The PDK used here is IHP SG13G2 with a modified .lib file: the timing, capacitance and power values were changed, while the .lef, .gds and wire RC files are unchanged. All results below are for the modified .lib, and differ from what the original PDK gives.

--- config.mk ---
export PLATFORM = ihp-sg13g2
export DESIGN_NAME = regfile_mp
export DESIGN_NICKNAME = d
export VERILOG_FILES = /design/src/rtl/regfile_mp.sv
export SDC_FILE = /design/constraint.sdc
export NUM_CORES = 2
export LEC_CHECK = 0
export BUFFER_PORTS_ARGS = -buffer_cell sg13g2_buf_2
export CELL_PAD_IN_SITES_DETAIL_PLACEMENT = 1
export CELL_PAD_IN_SITES_GLOBAL_PLACEMENT = 1
export CORE_MARGIN = 20
export CORE_UTILIZATION = 30
export DETAILED_ROUTE_END_ITERATION = 8
export GPL_ROUTABILITY_DRIVEN = 0
export HOLD_SLACK_MARGIN = 0.03
export LIB_FILES = /design/modified/sg13g2_stdcell_typ_1p20V_25C.lib
export PLACE_DENSITY_LB_ADDON = 0.05
export SLEW_MARGIN = 0
export SYNTH_ARGS = -nofsm -noshare
export SYNTH_HDL_FRONTEND = slang
export SYNTH_SLANG_ARGS = --single-unit
--- constraint.sdc ---
create_clock -name clk -period 33.3 [get_ports clk]
set_clock_uncertainty 0.05 [all_clocks]
set_input_delay 9.99 -clock clk [delete_from_list [all_inputs] [get_ports clk]]
set_output_delay 9.99 -clock clk [all_outputs]
set_load 0.05 [all_outputs]
--- src/rtl/regfile_mp.sv ---
// Multi-port register file for the decode stage: one write port, NUM_RD read ports,
// write-to-read bypass, optional hardwired zero register and optional registered reads.
module regfile_mp #(
  parameter int unsigned WIDTH   = 64,
  parameter int unsigned DEPTH   = 32,
  parameter int unsigned NUM_RD  = 2,
  parameter int unsigned ADDR_W  = $clog2(DEPTH),
  parameter int unsigned ZERO_EN = 1,
  parameter int unsigned REG_OUT = 0
) (
  input  logic                           clk,
  input  logic                           reset,
  input  logic                           wr_en,
  input  logic [ADDR_W-1:0]              wr_addr,
  input  logic [WIDTH-1:0]               wr_data,
  input  logic [NUM_RD-1:0]              rd_req,
  input  logic [NUM_RD-1:0][ADDR_W-1:0]  rd_addr,
  output logic [NUM_RD-1:0][WIDTH-1:0]   rd_data,
  output logic [NUM_RD-1:0]              rd_valid
);

  localparam logic [ADDR_W:0] DEPTH_X = (ADDR_W+1)'(DEPTH);
  localparam logic [ADDR_W:0] ZERO_X  = (ADDR_W+1)'(DEPTH - 1);

  logic [WIDTH-1:0]             mem [DEPTH];
  logic [NUM_RD-1:0][WIDTH-1:0] rd_val;
  logic                         wr_ok;

  // Out-of-range addresses are inert; they never alias modulo DEPTH.
  function automatic logic in_range(input logic [ADDR_W-1:0] a);
    return {1'b0, a} < DEPTH_X;
  endfunction

  function automatic logic is_zero(input logic [ADDR_W-1:0] a);
    return (ZERO_EN != 0) && ({1'b0, a} == ZERO_X);
  endfunction

  // Only a legal write updates storage or feeds the bypass.
  assign wr_ok = wr_en && in_range(wr_addr) && !is_zero(wr_addr);

  always_ff @(posedge clk or posedge reset) begin
    if (reset) begin
      mem <= '{default: '0};
    end else if (wr_ok) begin
      mem[wr_addr] <= wr_data;
    end
  end

  // Per-port priority: out-of-range, zero register, bypass, storage.
  always_comb begin
    rd_val = '0;
    for (int unsigned p = 0; p < NUM_RD; p++) begin
      if (!in_range(rd_addr[p]) || is_zero(rd_addr[p])) begin
        rd_val[p] = '0;
      end else if (wr_ok && (wr_addr == rd_addr[p])) begin
        rd_val[p] = wr_data;
      end else begin
        rd_val[p] = mem[rd_addr[p]];
      end
    end
  end

  if (REG_OUT != 0) begin : g_reg
    logic [NUM_RD-1:0][WIDTH-1:0] rd_q;
    logic [NUM_RD-1:0]            vld_q;

    // Data holds when not requested; valid marks the cycle after a request.
    always_ff @(posedge clk or posedge reset) begin
      if (reset) begin
        rd_q  <= '0;
        vld_q <= '0;
      end else begin
        for (int unsigned p = 0; p < NUM_RD; p++) begin
          vld_q[p] <= rd_req[p];
          if (rd_req[p]) begin
            rd_q[p] <= rd_val[p];
          end
        end
      end
    end

    assign rd_data  = rd_q;
    assign rd_valid = vld_q;
  end else begin : g_comb
    logic unused_req;

    assign unused_req = ^rd_req;
    assign rd_data    = rd_val;
    assign rd_valid   = '1;
  end

endmodule

--- ihp-sg13g2_excerpts/config.mk ---
# From ihp-sg13g2/config.mk (excerpt)
# A value set with ?= is a default, which the design's own settings replace.
export DONT_USE_CELLS += \
sg13g2_lgcp_1 \
sg13g2_sighold \
sg13g2_slgcp_1 \
sg13g2_dfrbp_2
export MIN_ROUTING_LAYER    ?= Metal2
export MAX_ROUTING_LAYER    ?= Metal5
--- ihp-sg13g2_excerpts/tech.lef ---
# From ihp-sg13g2/lef/sg13g2_tech.lef (excerpt)
LAYER Metal2
  TYPE ROUTING ;
  DIRECTION VERTICAL ;
  PITCH 0.48 ;
  WIDTH 0.20 ;
END Metal2
LAYER Metal3
  TYPE ROUTING ;
  DIRECTION HORIZONTAL ;
  PITCH 0.42 ;
  WIDTH 0.20 ;
END Metal3
LAYER Metal4
  TYPE ROUTING ;
  DIRECTION VERTICAL ;
  PITCH 0.48 ;
  WIDTH 0.20 ;
END Metal4
LAYER Metal5
  TYPE ROUTING ;
  DIRECTION HORIZONTAL ;
  PITCH 0.42 ;
  WIDTH 0.20 ;
END Metal5
# From ihp-sg13g2/lef/sg13g2_stdcell.lef (excerpt)
SITE CoreSite
  CLASS CORE ;
  SIZE 0.48 BY 3.78 ;
END CoreSite
--- ihp-sg13g2_excerpts/setRC.tcl ---
# From ihp-sg13g2/setRC.tcl (excerpt)
# kohm/um and pF/um, for estimates until the routed wires are extracted.
set_layer_rc -layer Metal2 -resistance 2.53519E-03 -capacitance 1.69121E-04
set_layer_rc -layer Metal3 -resistance 1.54329E-03 -capacitance 1.82832E-04
set_layer_rc -layer Metal4 -resistance 6.31424E-04 -capacitance 1.66454E-04
set_layer_rc -layer Metal5 -resistance 6.84051E-04 -capacitance 8.57431E-05
set_wire_rc -signal -resistance 2.07259E-03 -capacitance 1.73072E-04
set_wire_rc -clock -resistance 2.48603E-03 -capacitance 1.44812E-04
--- ihp-sg13g2_excerpts/modified/cells.lib ---
/* modified .lib (not the original values) */
/* An excerpt, not the whole library; the values are the modified ones that the flow read. Cells:
   for some kinds of gate, the type with the most total area after synthesis. Some cells of the
   worst setup path after layout are included. Delay tables are given for some arcs of that path,
   cut to the rows and columns near its slews and loads. The other tables are samples, cut to their
   first index points. Other cells, attributes and tables are omitted. */
/* /design/modified/sg13g2_stdcell_typ_1p20V_25C.lib (modified) */
library (sg13g2_stdcell_typ_1p20V_25C) {
  delay_model : table_lookup;
  capacitive_load_unit (1,pf);
  leakage_power_unit : "1pW";
  time_unit : "1ns";
  voltage_unit : "1V";
  nom_voltage : 1.2;
  power_lut_template (POWER_7x7ds1) {
    variable_1 : input_transition_time;
    variable_2 : total_output_net_capacitance;
  }
  lu_table_template (TIMING_DELAY_7x7ds1) {
    variable_1 : input_net_transition;
    variable_2 : total_output_net_capacitance;
  }
  power_lut_template (passive_POWER_7x1ds1) {
    variable_1 : input_transition_time;
  }
  cell (sg13g2_a21oi_1) {
    area : 9.072;
    cell_leakage_power : 68.6862;
    pin (Y) {
      direction : "output";
      function : "!((A1*A2)+B1)";
      timing () {
        related_pin : "A1";
        timing_sense : negative_unate;
        timing_type : combinational;
        cell_rise (TIMING_DELAY_7x7ds1) {
          index_1 ("0.0186, 0.0966, 0.174");
          index_2 ("0.001, 0.0234");
          values ( \
            "0.0389355, 0.148323", \
            "0.0602977, 0.175264", \
            "0.0719914, 0.197915" \
          );
        }
      }
    }
    pin (A1) {
      direction : "input";
      capacitance : 0.00280295;
      rise_capacitance : 0.00277691;
      fall_capacitance : 0.00282899;
    }
    pin (A2) {
      direction : "input";
      capacitance : 0.00283603;
      rise_capacitance : 0.00287911;
      fall_capacitance : 0.00279294;
    }
    pin (B1) {
      direction : "input";
      capacitance : 0.00267681;
      rise_capacitance : 0.00274238;
      fall_capacitance : 0.00261124;
    }
  }
  cell (sg13g2_and2_1) {
    area : 9.072;
    cell_leakage_power : 66.0528;
    pin (X) {
      direction : "output";
      function : "(A*B)";
      timing () {
        related_pin : "A";
        timing_sense : positive_unate;
        timing_type : combinational;
        cell_rise (TIMING_DELAY_7x7ds1) {
          index_1 ("0.0186, 0.0966, 0.174");
          index_2 ("0.001, 0.0234, 0.039");
          values ( \
            "0.053038, 0.108066, 0.143028", \
            "0.0787898, 0.134596, 0.169498", \
            "0.0956888, 0.152156, 0.187238" \
          );
        }
      }
    }
    pin (A) {
      direction : "input";
      capacitance : 0.00312735;
      rise_capacitance : 0.00312958;
      fall_capacitance : 0.00312511;
    }
    pin (B) {
      direction : "input";
      capacitance : 0.00311943;
      rise_capacitance : 0.00318508;
      fall_capacitance : 0.00305377;
    }
  }
  cell (sg13g2_buf_2) {
    area : 9.072;
    pin (X) {
      direction : "output";
      function : "A";
      timing () {
        related_pin : "A";
        timing_sense : positive_unate;
        timing_type : combinational;
        cell_rise (TIMING_DELAY_7x7ds1) {
          index_1 ("0.0186, 0.0966");
          index_2 ("0.1296, 0.216, 0.36");
          values ( \
            "0.210469, 0.315214, 0.489143", \
            "0.243897, 0.34844, 0.523046" \
          );
        }
        cell_fall (TIMING_DELAY_7x7ds1) {
          index_1 ("0.0966, 0.174");
          index_2 ("0.0468, 0.078");
          values ( \
            "0.13933, 0.169974", \
            "0.161739, 0.192516" \
          );
        }
      }
    }
    pin (A) {
      direction : "input";
      capacitance : 0.0031955;
      rise_capacitance : 0.00324886;
      fall_capacitance : 0.00314213;
    }
  }
  cell (sg13g2_buf_8) {
    area : 23.5872;
    cell_leakage_power : 360.199;
    pin (X) {
      direction : "output";
      function : "A";
      internal_power () {
        related_pin : "A";
        rise_power (POWER_7x7ds1) {
          index_1 ("0.0186, 0.0966");
          index_2 ("0.001, 0.1872");
          values ( \
            "0.0701214, 0.0781411", \
            "0.0687401, 0.0742894" \
          );
        }
      }
    }
    pin (A) {
      direction : "input";
      capacitance : 0.0104503;
      rise_capacitance : 0.0106248;
      fall_capacitance : 0.0102757;
    }
  }
  cell (sg13g2_dfrbpq_1) {
    area : 48.9888;
    cell_leakage_power : 525.831;
    pin (Q) {
      direction : "output";
      function : "IQ";
      timing () {
        related_pin : "CLK";
        timing_sense : non_unate;
        timing_type : rising_edge;
        cell_rise (TIMING_DELAY_7x7ds1) {
          index_1 ("0.0186, 0.0966");
          index_2 ("0.001, 0.0234");
          values ( \
            "0.103166, 0.146227", \
            "0.127963, 0.171403" \
          );
        }
      }
    }
    pin (CLK) {
      direction : "input";
      capacitance : 0.00282507;
      rise_capacitance : 0.00302874;
      fall_capacitance : 0.00258746;
      internal_power () {
        rise_power (passive_POWER_7x1ds1) {
          index_1 ("0.0186, 0.0966, 0.174");
          values ( \
            "0.0134771, 0.0130058, 0.013038" \
          );
        }
      }
    }
    pin (D) {
      direction : "input";
      capacitance : 0.00144801;
      rise_capacitance : 0.00143772;
      fall_capacitance : 0.00145831;
    }
    pin (RESET_B) {
      direction : "input";
      capacitance : 0.00518839;
      rise_capacitance : 0.00519852;
      fall_capacitance : 0.00517995;
    }
    ff (IQ,IQN) {
      clear : "RESET_B'";
      clocked_on : "CLK";
      next_state : "D";
    }
  }
  cell (sg13g2_inv_1) {
    area : 5.4432;
    cell_leakage_power : 30.8716;
    pin (Y) {
      direction : "output";
      function : "!(A)";
      timing () {
        related_pin : "A";
        timing_sense : negative_unate;
        timing_type : combinational;
        cell_rise (TIMING_DELAY_7x7ds1) {
          index_1 ("0.0186, 0.0966");
          index_2 ("0.001, 0.0234");
          values ( \
            "0.013984, 0.0577299", \
            "0.0270867, 0.0866177" \
          );
        }
      }
    }
    pin (A) {
      direction : "input";
      capacitance : 0.00306817;
      rise_capacitance : 0.00312354;
      fall_capacitance : 0.00301281;
    }
  }
  cell (sg13g2_mux2_1) {
    area : 18.144;
    cell_leakage_power : 123.169;
    pin (X) {
      direction : "output";
      function : "(!S*A0)+(S*A1)";
      timing () {
        related_pin : "A0";
        timing_sense : positive_unate;
        timing_type : combinational;
        cell_rise (TIMING_DELAY_7x7ds1) {
          index_1 ("0.0186, 0.0966");
          index_2 ("0.001, 0.0234, 0.039");
          values ( \
            "0.0676534, 0.128128, 0.16614", \
            "0.0980647, 0.158824, 0.196918" \
          );
        }
      }
      internal_power () {
        related_pin : "S";
        rise_power (POWER_7x7ds1) {
          index_1 ("0.0186, 0.0966, 0.174");
          index_2 ("0.001, 0.0234, 0.039");
          values ( \
            "0.0105291, 0.0109705, 0.0110024", \
            "0.0104231, 0.0108422, 0.01091", \
            "0.0103869, 0.0107239, 0.0107953" \
          );
        }
      }
    }
    pin (A0) {
      direction : "input";
      capacitance : 0.00289177;
      rise_capacitance : 0.00293593;
      fall_capacitance : 0.0028476;
    }
    pin (A1) {
      direction : "input";
      capacitance : 0.00299999;
      rise_capacitance : 0.00304398;
      fall_capacitance : 0.00295601;
    }
    pin (S) {
      direction : "input";
      capacitance : 0.00525232;
      rise_capacitance : 0.00530045;
      fall_capacitance : 0.00520419;
    }
  }
  cell (sg13g2_nand2_1) {
    area : 7.2576;
    cell_leakage_power : 77.1833;
    pin (Y) {
      direction : "output";
      function : "!(A*B)";
      timing () {
        related_pin : "B";
        timing_sense : negative_unate;
        timing_type : combinational;
        cell_fall (TIMING_DELAY_7x7ds1) {
          index_1 ("0.174, 0.3294, 0.6408");
          index_2 ("0.108, 0.18");
          values ( \
            "0.301193, 0.462814", \
            "0.340271, 0.502284", \
            "0.412864, 0.580932" \
          );
        }
      }
    }
    pin (A) {
      direction : "input";
      capacitance : 0.00297251;
      rise_capacitance : 0.00301547;
      fall_capacitance : 0.00292955;
    }
    pin (B) {
      direction : "input";
      capacitance : 0.00306746;
      rise_capacitance : 0.00318891;
      fall_capacitance : 0.00294601;
    }
  }
  cell (sg13g2_nor2_1) {
    area : 7.2576;
    cell_leakage_power : 53.071;
    pin (Y) {
      direction : "output";
      function : "!(A+B)";
      timing () {
        related_pin : "A";
        timing_sense : negative_unate;
        timing_type : combinational;
        cell_rise (TIMING_DELAY_7x7ds1) {
          index_1 ("0.0186, 0.0966");
          index_2 ("0.001, 0.0234, 0.039");
          values ( \
            "0.0364947, 0.150438, 0.228546", \
            "0.0570812, 0.177515, 0.255885" \
          );
        }
      }
    }
    pin (A) {
      direction : "input";
      capacitance : 0.00370963;
      rise_capacitance : 0.00367486;
      fall_capacitance : 0.0037444;
    }
    pin (B) {
      direction : "input";
      capacitance : 0.00356125;
      rise_capacitance : 0.00365118;
      fall_capacitance : 0.00347131;
    }
  }
  cell (sg13g2_o21ai_1) {
    area : 9.072;
    cell_leakage_power : 79.7832;
    pin (Y) {
      direction : "output";
      function : "!((A1+A2)*B1)";
      timing () {
        related_pin : "A1";
        timing_sense : negative_unate;
        timing_type : combinational;
        cell_rise (TIMING_DELAY_7x7ds1) {
          index_1 ("0.174, 0.3294");
          index_2 ("0.108, 0.18");
          values ( \
            "0.86581, 1.36012", \
            "0.923634, 1.41808" \
          );
        }
      }
    }
    pin (A1) {
      direction : "input";
      capacitance : 0.00337155;
      rise_capacitance : 0.00346418;
      fall_capacitance : 0.00327892;
    }
    pin (A2) {
      direction : "input";
      capacitance : 0.0033406;
      rise_capacitance : 0.00352754;
      fall_capacitance : 0.00315366;
    }
    pin (B1) {
      direction : "input";
      capacitance : 0.00320963;
      rise_capacitance : 0.00329962;
      fall_capacitance : 0.00311964;
    }
  }
  cell (sg13g2_or2_1) {
    area : 9.072;
    cell_leakage_power : 75.8307;
    pin (X) {
      direction : "output";
      function : "(A+B)";
    }
    pin (A) {
      direction : "input";
      capacitance : 0.00239469;
      rise_capacitance : 0.00238552;
      fall_capacitance : 0.00240384;
    }
    pin (B) {
      direction : "input";
      capacitance : 0.00222821;
      rise_capacitance : 0.00227849;
      fall_capacitance : 0.00217791;
    }
  }
  cell (sg13g2_or4_1) {
    area : 14.5152;
    pin (X) {
      direction : "output";
      function : "(A+B+C+D)";
      timing () {
        related_pin : "A";
        timing_sense : positive_unate;
        timing_type : combinational;
        cell_rise (TIMING_DELAY_7x7ds1) {
          index_1 ("0.3294, 0.6408");
          index_2 ("0.001, 0.0234, 0.039");
          values ( \
            "0.182769, 0.255275, 0.298934", \
            "0.24569, 0.32435, 0.36735" \
          );
        }
      }
    }
    pin (A) {
      direction : "input";
      capacitance : 0.00251021;
      rise_capacitance : 0.00252299;
      fall_capacitance : 0.00249744;
    }
    pin (B) {
      direction : "input";
      capacitance : 0.00242224;
      rise_capacitance : 0.00245628;
      fall_capacitance : 0.0023882;
    }
    pin (C) {
      direction : "input";
      capacitance : 0.00239046;
      rise_capacitance : 0.00243991;
      fall_capacitance : 0.00234102;
    }
    pin (D) {
      direction : "input";
      capacitance : 0.00231082;
      rise_capacitance : 0.00241197;
      fall_capacitance : 0.00220967;
    }
  }
  cell (sg13g2_tiehi) {
    area : 7.2576;
    cell_leakage_power : 55.1628;
    pin (L_HI) {
      direction : "output";
      function : "1";
    }
  }
  cell (sg13g2_xor2_1) {
    area : 14.5152;
    cell_leakage_power : 171.88;
    pin (X) {
      direction : "output";
      function : "(A^B)";
      timing () {
        related_pin : "A";
        timing_sense : non_unate;
        timing_type : combinational;
        cell_rise (TIMING_DELAY_7x7ds1) {
          index_1 ("0.0186, 0.0966, 0.174");
          index_2 ("0.001, 0.0234, 0.039");
          values ( \
            "0.0452192, 0.146814, 0.216395", \
            "0.0672515, 0.172301, 0.242109", \
            "0.0807345, 0.193755, 0.264148" \
          );
        }
      }
    }
    pin (A) {
      direction : "input";
      capacitance : 0.00637725;
      rise_capacitance : 0.00645315;
      fall_capacitance : 0.00630134;
    }
    pin (B) {
      direction : "input";
      capacitance : 0.00570053;
      rise_capacitance : 0.00579061;
      fall_capacitance : 0.00561044;
    }
  }
}
The following results are with the modified .lib, not the original.
# Yosys cells after proc, flatten, opt, wreduce, memory -nomap -nowiden
# Index checks and enable logic that the tools add are counted.
[totals]
ff_bits = 2048
out_inout_bits = 130
elab_cells = 62
[op_classes]
magnitude_cmp = 4
eq_ne = 5
mux = 13
bitwise = 3
reduce_logical = 5
[op_table]
columns = ["op", "count"]
rows = [
  ["$bwmux W2048", 1],
  ["$bmux W64 S5", 2],
  ["$mux W64", 9],
  ["$demux W64 S5", 1],
  ["$ge A6 B6 Y1 const B", 3],
  ["$not A5 Y6", 3],
  ["$eq A5 B5 Y1 const B", 3],
  ["$eq A5 B5 Y1", 2],
  ["$lt A6 B1 Y1 const B", 1],
  ["$logic_and A1 B1 Y1", 4],
  ["$logic_not A1 Y1", 1],
]

# Logic depth before layout (Yosys ltp)
[depth]
ltp_word = 6
ltp_mapped = 11

# Worst setup path before layout
# Ideal clock, no wire load.
[synth_path]
path_type = "input-to-output"
startpoint = "input port wr_addr[1]"
endpoint = "output port rd_data[14] in the netlist's numbering"
arrival_ps = 11154
required_time_ps = 23260
slack_ps = 12106
cell_stages = 10
n_path_buf = 4
path_cell_list = "buf_8 and2_2 buf_8 nand4_1 and4_1 buf_4 nand2b_1 buf_8 or4_1 o21ai_1"
[synth_lines]
columns = ["element", "line", "source"]
rows = [
  ["start: declaration", "14", "input logic [ADDR_W-1:0] wr_addr,"],
  ["end: declaration", "18", "output logic [NUM_RD-1:0][WIDTH-1:0] rd_data,"],
]

# Use of the excerpt's cells after synthesis
[synth_cell_usage]
columns = ["cell_type", "count", "total_area_um2"]
rows = [
  ["dfrbpq_1", 1984, 97193.8],
  ["mux2_1", 2230, 40461.1],
  ["buf_8", 214, 5047.7],
  ["o21ai_1", 471, 4272.9],
  ["buf_2", 221, 2004.9],
  ["a21oi_1", 206, 1868.8],
  ["nor2_1", 181, 1313.6],
  ["nand2_1", 167, 1212.0],
  ["or2_1", 102, 925.3],
  ["and2_1", 46, 417.3],
  ["inv_1", 73, 397.4],
  ["or4_1", 21, 304.8],
  ["xor2_1", 8, 116.1],
  ["tiehi", 1, 7.3],
  ["types not in the excerpt (24)", 2033, 44795.9],
  ["total", 7958, 200338.9],
]

# Slew, load and delay along the final worst setup path
# With extracted wires. A load is pins plus wire; the timer also models wire resistance, so a delay can differ from the table's value at that load.
[layout_launch]
path_type = "input-to-output"
port_arrival_ns = 9.9900
[layout_path_arcs]
columns = ["cell_type", "pins", "edge_in_out", "wire_delay_in_ns", "in_slew_ns", "fanout", "output_load_pF", "arc_delay_ns"]
rows = [
  ["buf_2", "A -> X", "rise -> rise", 0.0000, 0.0001, 8, 0.2155, 0.2780],
  ["nand2_1", "B -> Y", "rise -> fall", 0.0423, 0.3949, 8, 0.1650, 0.4772],
  ["buf_1", "A -> X", "fall -> fall", 0.0092, 0.5147, 6, 0.1151, 0.3617],
  ["o21ai_1", "A1 -> Y", "fall -> rise", 0.0142, 0.3142, 6, 0.1298, 1.0596],
  ["buf_1", "A -> X", "rise -> rise", 0.0028, 1.2752, 8, 0.2053, 0.7054],
  ["buf_1", "A -> X", "rise -> rise", 0.0004, 0.7254, 7, 0.1184, 0.4467],
  ["buf_1", "A -> X", "rise -> rise", 0.0048, 0.4218, 8, 0.1085, 0.3908],
  ["or4_1", "A -> X", "rise -> rise", 0.0030, 0.3863, 1, 0.0096, 0.2226],
  ["o21ai_1", "B1 -> Y", "rise -> fall", 0.0001, 0.0574, 1, 0.0156, 0.1086],
  ["buf_2", "A -> X", "fall -> fall", 0.0005, 0.1317, 1, 0.0536, 0.1554],
]
[layout_path_end]
arrival_ns = 14.2745
required_time_ns = 23.2600
slack_ns = 8.9855

The following results are with the modified .lib, not the original.
==> results.yml <==
placement:
  dp_slack_ns: 8.74
  hpwl_um: 515000
  numPortBuffers: 209
  place_area_um2: 200000
critical_path:
  critPathCaptureType: "primary output"
  arrival_ns: 14.27
  cp_max_fo: 8
  required_ns: 23.26
  startpoint_type: "input port"
  worst-setup-path-type: "in -> out"
outcome:
  status: "finished, violations left"
  violations: "fanout limit"
logic_synthesis:
  yosys.area.top_type: "dfrbpq_1"
  synth.cell_area_um2: 200000
  synth_top_area_share_pct: 48.5
  netlist-cell-type-count: 38
  synthesis.instances: 7958
  yosysSeqAreaShare_pct: 48.5
  ys_seq_elements: 1984
  yosysWarnings: 1
  syn_avg_cell_area_um2: 25.2
  netlist_top_cells_area: "dfrbpq_1 (49%), mux2_1 (20%), mux4_1 (15%)"
  ys.flop_type: "dfrbpq_1"
die:
  coreArea_um2: 664000
  start_util_pct: 30.2
  die_area_um2: 735000
  fp.dieW_um: 857
  tapCellCount: 0
  fp.dieH_um: 857
  ios: 214
  fp-row-count: 215
clock_network:
  clk_latency_ns: 0.45
  clk_path_buf_depth: 4
  cts_buffers: 317
  cts_setup_buffers: 0
  htree_levels: 6
  cts.repair.resized: 0
  cts-root-buf: "buf_16"
  cts_tree: "built"
  cts.sink_count: 1984
  hold_buffers: 0
  path_clk_slew_ns: 0.02
global_routing:
  antenna_found_initial: 31
  track_usage_pct: 11.6
  grt_max_degree: 17
  grt_pass1_wl_um: 911000
  grt_pass1_vias: 81000
  grt_remaining_overflow: 0
finish:
  final_common_cell: "mux2_1"
  top_regs: "mem (1984)"
  fillCellCount: 43000
  stdcell_area_um2: 215000
  drive_above_1_share_pct: 6.63
  largest_reg_flops: 1984
  area_growth_syn_to_layout_pct: 7.44
  nNetsFinal: 9116
  top_register: "mem"
  layout_common_cells: "mux2_1 (2230), dfrbpq_1 (1984), buf_1 (1500)"
detailed_routing:
  vias: 74400
  drtIter0Drc: 4265
  routed_wl_um: 690000
  post_drt_wl_per_cell_um: 76.1
  drc: 0
  viasPerCell: 8.21
  ant_nets: 0
  drt_pass1_iterations: 5
timing:
  relSlewSlack_pct: 35.6
  final_hold_viol_count: 0
  worst_pin_slew_ns: 1.62
  setup_violations: 0
  fmax_ghz: 0.0411
  fanout_violations: 10
  fin_crit_sh_pct: 73.0
  setup_tns_ns: 0
  hold_ws_ns: 0.147
  min_period_ns: 24.31
  worst_slack_ns: 8.99
  grt_setup_unrepaired: "false"
  drv_slew: 0
hold_path:
  min_path_type: "reg -> reg"
job:
  maxCapViolations: 0
power:
  power_density_nw_per_um2: 44.8
  p_leak_uw: 26.9
  peakVddDrop_uv: 555
critical path, cell delays in order:
cell and delay [ns]:
buf_2 0.28, nand2_1 0.48, buf_1 0.36, o21ai_1 1.06, buf_1 0.71, buf_1 0.45
buf_1 0.39, or4_1 0.22, o21ai_1 0.11, buf_2 0.16
path summary, 6_finish.rpt:
kind,startpoint,endpoint,slack [ns],depth (start not counted)
min in group asynchronous,reset,mem[1460],9.69,2
min,mem[1648],mem[1648],0.15,2
max reg2reg,mem[1171],mem[1171],32.92,1
max,rd_addr[8],rd_data[126],8.99,10
min reg2reg,mem[1648],mem[1648],0.15,2
max in group asynchronous,reset,mem[1557],20.83,12
report_power, final:
group	internal, uW	switching, uW
Combinational	681	442
Clock	2700	872
Sequential	4670	244
cells in the mapped netlist (8+ instances only):
cell type / instances
nand3_1: 30
nand2_1: 167
a221oi_1: 115
buf_8: 214
buf_2: 221
or2_1: 102
nor2_1: 181
inv_1: 73
nor4_1: 33
nor4_2: 49
nor2b_1: 86
mux2_1: 2230
a22oi_1: 140
buf_1: 283
buf_4: 233
nor3_1: 36
xor2_1: 8
nand2b_1: 113
a21oi_1: 206
mux4_1: 808
dfrbpq_1: 1984
and2_1: 46
or4_1: 21
o21ai_1: 471
nand3b_1: 10
a21o_1: 61
cell families after synthesis:
kind of cell / synth area share (%)
flops: 48.5
xor+xnor: 0.0725
simple gates: 4.23
mux: 35.6
other cells: 0.00362
compound gates: 5.04
buf+inv: 6.57
metal layers:
layer / global-route usage, % / wire length [um] / up-vias
Metal4: 0.284 / 11100 / 40
Metal3: 19.7 / 322000 / 973
Metal2: 27.3 / 356000 / 38800
Metal1: - / - / 34500
Metal5: 0.00860 / 451 / -
cell type report:
type	count	area, um2	area share [%]
multi-input cells	4942	90000	41.8
clock buffers	325	14700	6.85
tie cells	2	14.5	0.00674
flip-flops and latches	1984	97200	45.2
inverters	74	405	0.188
repair buffers	1711	12800	5.95
diodes	22	120	0.0556
through the flow:
stage	cells	power [uW]	utilization, %
2_1_floorplan	7959	6130	-
3_3_place_gp	8713	6060	30.2
3_5_place_dp	8713	6070	30.2
4_1_cts	9038	9620	32.4
5_1_grt	9045	9830	32.4
6_report	9060	9640	32.4
Power figures use the tool's default switching activity.
